==> config.mk <==
export PLATFORM = asap7
export DESIGN_NAME = cpu_log_emitter
export DESIGN_NICKNAME = d
export VERILOG_FILES = /design/src/rtl/cpu_log_emitter.sv
export SDC_FILE = /design/constraint.sdc
export NUM_CORES = 1
export LEC_CHECK = 0
export ABC_AREA = 0
export BUFFER_PORTS_ARGS = -buffer_cell BUFx2_ASAP7_75t_R
export CORE_MARGIN = 0.5
export CORE_UTILIZATION = 50
export CORNER = WC
export CTS_CLUSTER_DIAMETER = 5
export DETAILED_ROUTE_END_ITERATION = 6
export PLACE_DENSITY_LB_ADDON = 0.08
export REMOVE_ABC_BUFFERS = 1
export SLEW_MARGIN = 20
export SYNTH_ARGS = -nofsm -noshare
export SYNTH_HDL_FRONTEND = slang
export SYNTH_SLANG_ARGS = --single-unit
export TNS_END_PERCENT = 100
==> constraint.sdc <==
# times in ps, capacitances in fF
create_clock -name clk -period 1460 [get_ports clk]
set_input_delay 146 -clock clk [delete_from_list [all_inputs] [get_ports clk]]
set_output_delay 146 -clock clk [all_outputs]
set_load 1 [all_outputs]
==> src/rtl/cpu_log_emitter.sv <==
// Serializes one retire event per handshake into cpu_checker trace text,
// one ASCII char per clock: "^<time>@<pc>: $<grf> <= <data>#" or "*<addr>".
module cpu_log_emitter #(
    parameter logic [7:0] IDLE_CHAR  = 8'h00,
    parameter int         GAP_CYCLES = 1
) (
    input  logic        clk,
    input  logic        reset,
    input  logic        req_valid,
    output logic        req_ready,
    input  logic        req_type,
    input  logic [15:0] req_time,
    input  logic [31:0] req_pc,
    input  logic [4:0]  req_grf,
    input  logic [31:0] req_addr,
    input  logic [31:0] req_data,
    output logic [7:0]  out_char,
    output logic        out_valid,
    output logic        rec_done
);

    typedef enum logic [4:0] {
        S_IDLE, S_CARET, S_TIME, S_AT, S_PC, S_COLON, S_SP1, S_SEL,
        S_REG, S_ADDR, S_SP2, S_LT, S_EQ, S_SP3, S_DATA, S_HASH, S_GAP
    } state_t;

    state_t      state;
    logic        is_mem;
    logic [15:0] t_buf;
    logic [1:0]  t_cnt;
    logic [7:0]  g_buf;
    logic        g_cnt;
    logic [31:0] pc_sr;
    logic [31:0] addr_sr;
    logic [31:0] data_sr;
    logic [2:0]  nib_cnt;
    logic [3:0]  gap_cnt;

    logic [13:0] t_clamp;
    logic [15:0] t_digits;
    logic [1:0]  t_last;
    logic [15:0] t_left;
    logic [7:0]  g_digits;
    logic        g_last;
    logic [7:0]  g_left;

    // Digits are left-aligned at capture so emission only shifts out the top.
    always_comb begin
        t_clamp  = (req_time > 16'd9999) ? 14'd9999 : req_time[13:0];
        t_digits = {4'(t_clamp / 14'd1000),
                    4'((t_clamp / 14'd100) % 14'd10),
                    4'((t_clamp / 14'd10) % 14'd10),
                    4'(t_clamp % 14'd10)};
        if (t_clamp >= 14'd1000)
            t_last = 2'd3;
        else if (t_clamp >= 14'd100)
            t_last = 2'd2;
        else if (t_clamp >= 14'd10)
            t_last = 2'd1;
        else
            t_last = 2'd0;
        t_left   = t_digits << (4'd12 - {t_last, 2'b00});
        g_digits = {4'(req_grf / 5'd10), 4'(req_grf % 5'd10)};
        g_last   = (req_grf >= 5'd10);
        g_left   = g_last ? g_digits : {g_digits[3:0], 4'h0};
    end

    function automatic logic [7:0] hex_char(input logic [3:0] n);
        return (n < 4'd10) ? (8'h30 + {4'h0, n}) : (8'h57 + {4'h0, n});
    endfunction

    function automatic logic [7:0] dec_char(input logic [3:0] n);
        return 8'h30 + {4'h0, n};
    endfunction

    assign req_ready = (state == S_IDLE);

    always_ff @(posedge clk or negedge reset) begin
        if (!reset) begin
            state     <= S_IDLE;
            is_mem    <= 1'b0;
            t_buf     <= '0;
            t_cnt     <= '0;
            g_buf     <= '0;
            g_cnt     <= 1'b0;
            pc_sr     <= '0;
            addr_sr   <= '0;
            data_sr   <= '0;
            nib_cnt   <= '0;
            gap_cnt   <= '0;
            out_char  <= IDLE_CHAR;
            out_valid <= 1'b0;
            rec_done  <= 1'b0;
        end else begin
            rec_done <= 1'b0;
            unique case (state)
                S_IDLE: begin
                    out_char  <= IDLE_CHAR;
                    out_valid <= 1'b0;
                    if (req_valid) begin
                        is_mem    <= req_type;
                        t_buf     <= t_left;
                        t_cnt     <= t_last;
                        g_buf     <= g_left;
                        g_cnt     <= g_last;
                        pc_sr     <= req_pc;
                        addr_sr   <= req_addr;
                        data_sr   <= req_data;
                        out_char  <= 8'h5e;
                        out_valid <= 1'b1;
                        state     <= S_CARET;
                    end
                end
                S_CARET: begin
                    out_char <= dec_char(t_buf[15:12]);
                    t_buf    <= t_buf << 4;
                    state    <= S_TIME;
                end
                S_TIME: begin
                    if (t_cnt == 2'd0) begin
                        out_char <= 8'h40;
                        state    <= S_AT;
                    end else begin
                        out_char <= dec_char(t_buf[15:12]);
                        t_buf    <= t_buf << 4;
                        t_cnt    <= t_cnt - 2'd1;
                    end
                end
                S_AT: begin
                    out_char <= hex_char(pc_sr[31:28]);
                    pc_sr    <= pc_sr << 4;
                    nib_cnt  <= 3'd7;
                    state    <= S_PC;
                end
                S_PC: begin
                    if (nib_cnt == 3'd0) begin
                        out_char <= 8'h3a;
                        state    <= S_COLON;
                    end else begin
                        out_char <= hex_char(pc_sr[31:28]);
                        pc_sr    <= pc_sr << 4;
                        nib_cnt  <= nib_cnt - 3'd1;
                    end
                end
                S_COLON: begin
                    out_char <= 8'h20;
                    state    <= S_SP1;
                end
                S_SP1: begin
                    out_char <= is_mem ? 8'h2a : 8'h24;
                    state    <= S_SEL;
                end
                S_SEL: begin
                    if (is_mem) begin
                        out_char <= hex_char(addr_sr[31:28]);
                        addr_sr  <= addr_sr << 4;
                        nib_cnt  <= 3'd7;
                        state    <= S_ADDR;
                    end else begin
                        out_char <= dec_char(g_buf[7:4]);
                        g_buf    <= g_buf << 4;
                        state    <= S_REG;
                    end
                end
                S_REG: begin
                    if (!g_cnt) begin
                        out_char <= 8'h20;
                        state    <= S_SP2;
                    end else begin
                        out_char <= dec_char(g_buf[7:4]);
                        g_cnt    <= 1'b0;
                    end
                end
                S_ADDR: begin
                    if (nib_cnt == 3'd0) begin
                        out_char <= 8'h20;
                        state    <= S_SP2;
                    end else begin
                        out_char <= hex_char(addr_sr[31:28]);
                        addr_sr  <= addr_sr << 4;
                        nib_cnt  <= nib_cnt - 3'd1;
                    end
                end
                S_SP2: begin
                    out_char <= 8'h3c;
                    state    <= S_LT;
                end
                S_LT: begin
                    out_char <= 8'h3d;
                    state    <= S_EQ;
                end
                S_EQ: begin
                    out_char <= 8'h20;
                    state    <= S_SP3;
                end
                S_SP3: begin
                    out_char <= hex_char(data_sr[31:28]);
                    data_sr  <= data_sr << 4;
                    nib_cnt  <= 3'd7;
                    state    <= S_DATA;
                end
                S_DATA: begin
                    if (nib_cnt == 3'd0) begin
                        out_char <= 8'h23;
                        rec_done <= 1'b1;
                        state    <= S_HASH;
                    end else begin
                        out_char <= hex_char(data_sr[31:28]);
                        data_sr  <= data_sr << 4;
                        nib_cnt  <= nib_cnt - 3'd1;
                    end
                end
                S_HASH: begin
                    out_char  <= IDLE_CHAR;
                    out_valid <= 1'b0;
                    if (GAP_CYCLES == 0) begin
                        state <= S_IDLE;
                    end else begin
                        gap_cnt <= 4'(GAP_CYCLES - 1);
                        state   <= S_GAP;
                    end
                end
                S_GAP: begin
                    out_char  <= IDLE_CHAR;
                    out_valid <= 1'b0;
                    if (gap_cnt == 4'd0)
                        state <= S_IDLE;
                    else
                        gap_cnt <= gap_cnt - 4'd1;
                end
                default: begin
                    out_char  <= IDLE_CHAR;
                    out_valid <= 1'b0;
                    state     <= S_IDLE;
                end
            endcase
        end
    end

endmodule

==> results of run 1 <==
metrics by stage:
step                instance area [um^2]  util [%]  cells
global placement                     184      54.6   1614
CTS                                  191      56.8   1650
detailed placement                   185      54.9   1618
floorplan                            170         -   1339
finish                               192      56.9   1654
global route                         192      56.9   1654
how the worst max path moves through the flow:
| stage | end | slack, ps | cells past startpoint | start |
|---|---|---|---|---|
| CTS | t_buf[8] | 254 | 19 | req_time[12] |
| global route | t_buf[8] | 260 | 21 | req_time[10] |
| global placement | t_buf[8] | 145 | 19 | req_time[12] |
| detailed placement | t_buf[8] | 127 | 19 | req_time[12] |
| finish | t_buf[8] | 277 | 21 | req_time[10] |
| floorplan | t_buf[8] | 244 | 18 | req_time[11] |
routing by layer:
metal  part of all wire [%]  global-route usage (%)
M4                      6.4                    2.18
M2                       39                    26.0
M7                        0                       0
M6                        0                       0
M5                      1.9                    2.00
M3                       53                    23.3
cell usage in the layout, fill, tap and decap left out, types with 29 or more instances in the layout:
cell,n
AND2x2,53
AND3x1,75
AO21x1,94
AOI21x1,117
BUFx2,134
DFFASRHQNx1,145
INVx1,80
NAND2x1,135
NOR2x1,29
OA211x2,111
OA21x2,42
OR2x2,30
OR3x1,51
TIEHIx1,145
cell families (layout without fill, tap and decap cells):
logic type	Yosys count	in the layout	synth area share, %
AO/OA/AOI/OAI	502	502	35.9
XOR/XNOR	13	13	1.23
adder cells (fa/ha/maj)	3	3	0.232
buffers and inverters	155	259	5.63
flip-flops	145	145	32.4
other	2	146	0.0516
AND/OR/NAND/NOR	450	450	24.5
report_power, final:
| part | switching (mW) | leakage (nW) | total, mW | internal, mW |
|---|---|---|---|---|
| clock | 0.0431 | 100 | 0.0872 | 0.0440 |
| combinational | 0.165 | 1490 | 0.312 | 0.146 |
| sequential | 0.0356 | 363 | 0.195 | 0.159 |
worst max-delay path, delay by kind of cell:
family | cells | cell delay [ps]
compound gates | 14 | 729
simple gates | 4 | 235
buf+inv | 3 | 145
cell type report:
class | instances | area [um^2] | share of cell area [%]
Multi-Input combinational cell | 968 | 105 | 54.7
Sequential cell | 145 | 55.0 | 28.6
Timing Repair Buffer | 147 | 11.8 | 6.17
Tie cell | 146 | 6.39 | 3.33
Tap cell | 136 | 3.97 | 2.07
Inverter | 80 | 3.50 | 1.82
Clock buffer | 17 | 3.37 | 1.76
Clock inverter | 15 | 2.96 | 1.54
flip-flops by register name, summed over array words and instances, names as in the netlist:
| register | count |
|---|---|
| t_buf | 16 |
| rec_done | 1 |
| t_cnt | 2 |
| gap_cnt | 4 |
| pc_sr | 32 |
| out_valid | 1 |
| out_char | 7 |
| is_mem | 1 |
| g_cnt | 1 |
| addr_sr | 32 |
| state | 5 |
| data_sr | 32 |
| g_buf | 8 |
| nib_cnt | 3 |
==> results.sh, run 1 <==
export IMPL_syn_avg_cell_area_um2=0.133
export IMPL_post_route_period_util_pct=81.0
export IMPL_fillers=1976
export IMPL_globalRouteOverflowTotal=0
export IMPL_antenna_cells=0
export IMPL_drt_pass1_iter_count=4
export IMPL_max_stage_delay_ps=84
export IMPL_io_pins=132
export IMPL_worstPathCellList="BUFx2 > AND4x1 > AO22x2 > AO211x2 > AO32x1 > AO21x1 > AND3x1 > AO21x1 > AOI211x1 > BUFx3 > BUFx3 > AO21x1 > OR4x1 > AO31x2 > AO221x2 > OA31x2 > OA211x2 > OA211x2 > OR3x1 > OA211x2 > AOI21x1"
export IMPL_worst_pin_slew_ps=227
export IMPL_cts_repair_resized=0
export IMPL_final_hold_worst_slack_ps=40.0
export IMPL_hpwl_um=2580
export IMPL_synth_largest_type_area_fraction_pct=32.4
export IMPL_cts_tree="done"
export IMPL_power_density_nw_per_um2=3100
export IMPL_period_needed_ps=1183
export IMPL_core_area_um2=337
export IMPL_grt_max_degree=81
export IMPL_path_max_fanout=14
export IMPL_cts_made_buffers=17
export IMPL_hp_class="in2async"
export IMPL_root_buffer="BUFx4"
export IMPL_postCtsSetupRepairBufs=0
export IMPL_drc_errors=0
export IMPL_dpl_worst_slack_ps=127
export IMPL_clk_latency_ps=127
export IMPL_hold_viol_final=0
export IMPL_wl_m3_um=1850
export IMPL_wire_per_inst_um=2.11
export IMPL_die_width_um=19.4
export IMPL_max_freq_mhz=845
export IMPL_design_die_area_um2=377
export IMPL_track_usage_pct=11.0
export IMPL_crit_type="in2reg"
export IMPL_ys_top_cells_by_area="DFFASRHQNx1, AOI21x1, OA211x2"
export IMPL_worst_slack_ps=277
export IMPL_cts_buffer_depth=2
export IMPL_r2r_slack_ps=772
export IMPL_initial_core_util_pct=50.3
export IMPL_viasPerCell=7.92
export IMPL_critPathSlowestCell="AO21x1"
export IMPL_skew_ps=9.71
export IMPL_reg2reg_from="state[4]"
export IMPL_initialDrtViolationCount=431
export IMPL_path_clk_slew_ps=26
export IMPL_cts_htree_levels=4
export IMPL_die_h_um=19.4
export IMPL_portBuffers=130
export IMPL_async_flop_share_pct=100
export IMPL_layout_nets=1626
export IMPL_synth_warnings=1
export IMPL_area_delta_synth_final_pct=13.2
export IMPL_r2r_end="pc_sr[9]"
export IMPL_p_leak_nw=1950
export IMPL_globalplace_congestion=0.575
export IMPL_start_kind="input port"
export IMPL_ys_types=50
export IMPL_syn_inst=1270
export IMPL_drive_gt1_share_pct=31.2
export IMPL_holdBufCountCts=0
export IMPL_synthFlopType="DFFASRHQNx1"
export IMPL_drt_wl_total_um=3490
export IMPL_dr_wl_m4_um=222
export IMPL_grt_pass1_vias=11831
export IMPL_fin_total_pwr_mw=0.595
export IMPL_drv_slew=0
export IMPL_yosysMostFrequentCell="DFFASRHQNx1"
export IMPL_netlist_area_um2=169
export IMPL_cp_end_kind="register"
export IMPL_std_cell_rows=68
export IMPL_vias=13096
export IMPL_synth_common_cells="DFFASRHQNx1, NAND2x1, AOI21x1"
export IMPL_drv_cap=0
export IMPL_reg2reg_depth=7
export IMPL_synth_seq_cells=145
export IMPL_cts_sinks=145
export IMPL_rsz0062_at_grt="no"
export IMPL_wl_m2_um=1340
export IMPL_ant_nets=0
export IMPL_grt_pass1_wl_um=5650
export IMPL_vdd_drop_max_mv=1.11
export IMPL_critPathRequiredTime_ps=1539
export IMPL_maxSlewHeadroom_pct=28.9
export IMPL_status="completed"
export IMPL_finalSetupViolCount=0
export IMPL_yosysTopAreaCell="DFFASRHQNx1"
export IMPL_fin_tns_setup_ps=0
export IMPL_synth_seq_area_share_pct=32.4
export IMPL_arrival_ps=1263
(Power assumes the default switching activity.)
==> inputs of run 2 (changes only) <==
Clock period 1460 ps to 1130 ps, I/O delays scaled along.
==> results.sh, run 2 (synthesis results as in run 1) <==
export IMPL_status="completed"
export IMPL_worst_slack_ps=119
export IMPL_fin_cells=1754
export IMPL_viasPerCell=7.68
export IMPL_grt_pass1_wl_um=5780
export IMPL_largestRegisters="addr_sr (32), data_sr (32), pc_sr (32)"
export IMPL_hp_class="in2async"
export IMPL_fin_total_pwr_mw=0.783
export IMPL_globalRouteOverflowTotal=0
export IMPL_final_cell_mix="BUFx2, DFFASRHQNx1, TIEHIx1"
export IMPL_design_die_area_um2=377
export IMPL_fin_tns_setup_ps=0
export IMPL_cts_htree_levels=4
export IMPL_start_kind="input port"
export IMPL_hold_viol_final=0
export IMPL_globalplace_congestion=0.581
export IMPL_cp_end_kind="register"
export IMPL_vdd_drop_max_mv=1.43
export IMPL_rsz0062_at_grt="no"
export IMPL_drc_errors=0
export IMPL_ant_nets=0
export IMPL_post_route_period_util_pct=89.4
export IMPL_wire_per_inst_um=2.00
export IMPL_final_hold_worst_slack_ps=17.8
export IMPL_portBuffers=130
export IMPL_period_needed_ps=1011
export IMPL_dpl_worst_slack_ps=8.46
export IMPL_track_usage_pct=11.2
export IMPL_cts_made_buffers=17
export IMPL_cts_buffer_depth=2
export IMPL_initial_core_util_pct=50.3
export IMPL_hpwl_um=2670
export IMPL_drive_gt1_share_pct=35.4
export IMPL_path_max_fanout=14
export IMPL_maxSlewHeadroom_pct=30.7
export IMPL_drv_slew=0
export IMPL_p_leak_nw=2100
export IMPL_cts_repair_resized=0
export IMPL_arrival_ps=1089
export IMPL_initialDrtViolationCount=407
export IMPL_grt_pass1_vias=12309
export IMPL_cts_sinks=145
export IMPL_cts_tree="done"
export IMPL_layout_nets=1726
export IMPL_antenna_cells=0
export IMPL_core_area_um2=337
export IMPL_drt_pass1_iter_count=4
export IMPL_skew_ps=9.30
export IMPL_die_width_um=19.4
export IMPL_drt_wl_total_um=3510
export IMPL_postCtsSetupRepairBufs=0
export IMPL_worst_pin_slew_ps=222
export IMPL_root_buffer="BUFx4"
export IMPL_area_delta_synth_final_pct=18.3
export IMPL_critPathRequiredTime_ps=1208
export IMPL_max_freq_mhz=990
export IMPL_path_clk_slew_ps=26
export IMPL_clk_latency_ps=125
export IMPL_final_common_cell="BUFx2"
export IMPL_crit_type="in2reg"
export IMPL_io_pins=132
export IMPL_drv_cap=0
export IMPL_grt_max_degree=84
export IMPL_finalSetupViolCount=0
export IMPL_std_cell_rows=68
export IMPL_die_h_um=19.4
export IMPL_vias=13477
export IMPL_power_density_nw_per_um2=3900
export IMPL_dpl_cell_count=1714
-- run 2: cell count changes in the layout (fill, tap and decap cells not counted), moves of 2 or more --
cell          previous run  this run
CKINVDCx5p33             3         5
BUFx3                    5        11
BUFx6f                   1         7
BUFx2                  134       220
-- run 2: worst max-delay path, stage by stage --
cell and delay [ps]:
BUFx2 28, BUFx6f 33, INVx1 24, AO21x1 55, AOI211x1 63, AND2x2 51
AO221x1 63, OR3x1 60, AND4x2 40, AOI211x1 27, BUFx6f 42, AO21x2 48
AND5x1 74, OA21x2 44, AO221x2 36, BUFx2 39, NAND2x1 14, OA211x2 50
OA211x2 55, OR3x1 45, OA211x2 59, AOI21x1 20
-- run 2: path summary, 6_finish.rpt --
kind	from	slack, ps	endpoint	cells after the start
min in group clk	req_grf[0]	23	g_buf[0]	2
hold reg to reg	pc_sr[17]	81	pc_sr[17]	1
max in group asynchronous	reset	943	data_sr[17]	4
hold / removal	reset	18	data_sr[11]	3
setup / recovery	req_time[11]	119	t_buf[8]	22
setup reg to reg	state[2]	436	addr_sr[9]	8
-- run 2: area by class of cell --
class / count / area, um^2
Timing Repair Buffer: 247 / 20.1
Clock buffer: 17 / 3.37
Clock inverter: 15 / 3.35
Tap cell: 136 / 3.97
Inverter: 80 / 3.50
Multi-Input combinational cell: 968 / 105
Fill cell: 1899 / 137
Tie cell: 146 / 6.39
Sequential cell: 145 / 55.0
-- run 2: through the flow --
stage / utilization, % / instance area (um^2)
finish: 59.5 / 201
global placement: 56.8 / 191
global route: 59.5 / 201
detailed placement: 57.1 / 192
floorplan: - / 170
CTS: 59.0 / 199
-- run 2: where the power goes --
group / internal [mW] / switching, mW
clock: 0.0567 / 0.0557
sequential: 0.206 / 0.0460
combinational: 0.200 / 0.217
total: 0.463 / 0.318
-- run 2: metal layers --
metal / wire length, um / vias to the layer above / global-route usage, %
M1: - / 5240 / -
M7: 0 / - / 0
M2: 1310 / 7417 / 26.6
M3: 1830 / 707 / 23.2
M4: 284 / 111 / 2.30
M5: 94 / 2 / 2.57
M6: 1 / 0 / 0
-- run 2: repair_timing --
item,in CTS,in global routing
endpoints found under the setup margin,0,0
hold endpoints to repair,0,6
hold buffers,0,2
==> inputs of run 3 (changes only) <==
Settings changed: CORE_UTILIZATION 50 to 55.
==> results.sh, run 3 (synthesis results as in run 1) <==
export IMPL_status="completed"
export IMPL_start_kind="input port"
export IMPL_drc_errors=0
export IMPL_post_route_period_util_pct=90.6
export IMPL_cp_top_family="simple AND/OR/NAND/NOR gates"
export IMPL_drt_wl_total_um=3480
export IMPL_grt_max_degree=76
export IMPL_hp_class="in2reg"
export IMPL_cts_made_buffers=17
export IMPL_critPathSlowestCell="BUFx2"
export IMPL_initial_core_util_pct=56.1
export IMPL_max_stage_delay_ps=79
export IMPL_cts_htree_levels=4
export IMPL_r2r_slack_ps=439
export IMPL_power_density_nw_per_um2=3950
export IMPL_cts_tree="done"
export IMPL_ant_nets=0
export IMPL_largestRegisters="addr_sr (32), data_sr (32), pc_sr (32)"
export IMPL_viasPerCell=7.86
export IMPL_die_h_um=18.6
export IMPL_die_width_um=18.6
export IMPL_antenna_cells=0
export IMPL_skew_ps=9.09
export IMPL_grt_pass1_vias=12178
export IMPL_arrival_ps=1103
export IMPL_portBuffers=130
export IMPL_fillers=1672
export IMPL_p_leak_nw=2050
export IMPL_worst_slack_ps=106
export IMPL_drt_pass1_iter_count=4
export IMPL_std_cell_rows=64
export IMPL_worst_pin_slew_ps=224
export IMPL_period_needed_ps=1024
export IMPL_area_delta_synth_final_pct=15.9
export IMPL_initialDrtViolationCount=416
export IMPL_fin_cells=1719
export IMPL_drv_slew=0
export IMPL_core_area_um2=302
export IMPL_dpl_cell_count=1682
export IMPL_io_pins=132
export IMPL_crit_type="in2reg"
export IMPL_layout_nets=1699
export IMPL_cp_end_kind="register"
export IMPL_crit_buf_inv=2
export IMPL_globalRouteOverflowTotal=0
export IMPL_cts_repair_resized=0
export IMPL_final_hold_worst_slack_ps=24.3
export IMPL_root_buffer="BUFx4"
export IMPL_clk_latency_ps=125
export IMPL_rsz0062_at_grt="no"
export IMPL_path_max_fanout=14
export IMPL_wire_per_inst_um=2.02
export IMPL_vdd_drop_max_mv=1.58
export IMPL_path_clk_slew_ps=23
export IMPL_drive_gt1_share_pct=34.3
export IMPL_final_common_cell="BUFx2"
export IMPL_crit_top_cell="OA211x2"
export IMPL_critPathRequiredTime_ps=1209
export IMPL_cts_sinks=145
export IMPL_hpwl_um=2620
export IMPL_final_cell_mix="BUFx2, DFFASRHQNx1, TIEHIx1"
export IMPL_track_usage_pct=12.3
export IMPL_cts_buffer_depth=2
export IMPL_design_die_area_um2=344
export IMPL_postCtsSetupRepairBufs=0
export IMPL_hold_viol_final=0
export IMPL_grt_pass1_wl_um=5690
export IMPL_stdcell_area_um2=196
export IMPL_max_freq_mhz=977
export IMPL_globalplace_congestion=0.587
export IMPL_maxSlewHeadroom_pct=30.1
export IMPL_finalSetupViolCount=0
export IMPL_multiInputGateArea_um2=105
export IMPL_placed_cell_area_um2=190
export IMPL_drv_cap=0
export IMPL_seqCellArea_um2=55.0
export IMPL_vias=13515
export IMPL_fin_util_pct=65.0
export IMPL_worstPathCellList="BUFx2 > OR4x1 > AOI22x1 > BUFx2 > NAND2x1 > AND2x2 > AO21x1 > AND2x4 > OR3x1 > AND2x2 > OR4x1 > AO31x2 > AO221x2 > OA31x2 > OA211x2 > OA211x2 > OR3x1 > OA211x2 > AOI21x1"
export IMPL_dpl_worst_slack_ps=-8.34
## run 3: changes by cell type in the layout (fill, tap and decap cells not counted), moves of 2 or more
cell	previous run	this run
CKINVDCx5p33	5	0
INVx4	1	4
BUFx3	11	2
BUFx6f	7	9
BUFx2	220	203
## run 3: path summary, 6_finish.rpt
path | from | to | cells after the start
worst max-delay path | req_time[15] | t_buf[8] | 19
worst min-delay path | req_grf[0] | g_buf[0] | 2
worst max register to register | state[4] | addr_sr[2] | 7
worst min register to register | t_buf[1] | t_buf[1] | 1
max in group asynchronous | reset | data_sr[28] | 3
min in group asynchronous | reset | t_buf[0] | 2
## run 3: area by class of cell
class / count / area share [%]
clock inverters: 12 / 0.824
well taps: 128 / 1.90
inverters: 80 / 1.78
repair buffers: 220 / 8.87
clock buffers: 20 / 2.01
flip-flops and latches: 145 / 28.0
tie cells: 146 / 3.25
multi-input cells: 968 / 53.4
## run 3: layer usage
metal | up-vias | global-route usage, % | routed length [um] | share of wire, %
M3 | 777 | 25.5 | 1790 | 51
M6 | 0 | 0 | 0 | 0
M4 | 121 | 2.80 | 307 | 8.8
M2 | 7429 | 29.3 | 1290 | 37
M1 | 5186 | - | - | -
M5 | 2 | 2.40 | 91 | 2.6
M7 | - | 0 | 0 | 0
## run 3: repair_timing
action | 4_1_cts | 5_1_grt
setup endpoints to repair | 0 | 0
hold buffers | 0 | 1
endpoints found under the hold margin | 0 | 1
## run 3: metrics by stage
stage	power, mW	setup TNS (ps)
2_1_floorplan	0.593	-200
3_3_place_gp	0.652	-10.5
3_5_place_dp	0.659	-10.4
4_1_cts	0.772	0
5_1_grt	0.808	0
6_report	0.777	0
## run 3: power by group
part           internal, mW  switching (mW)  total [mW]
Clock                0.0620          0.0508       0.113
Sequential            0.206          0.0461       0.252
Combinational         0.194           0.216       0.412
Total                 0.462           0.313       0.777
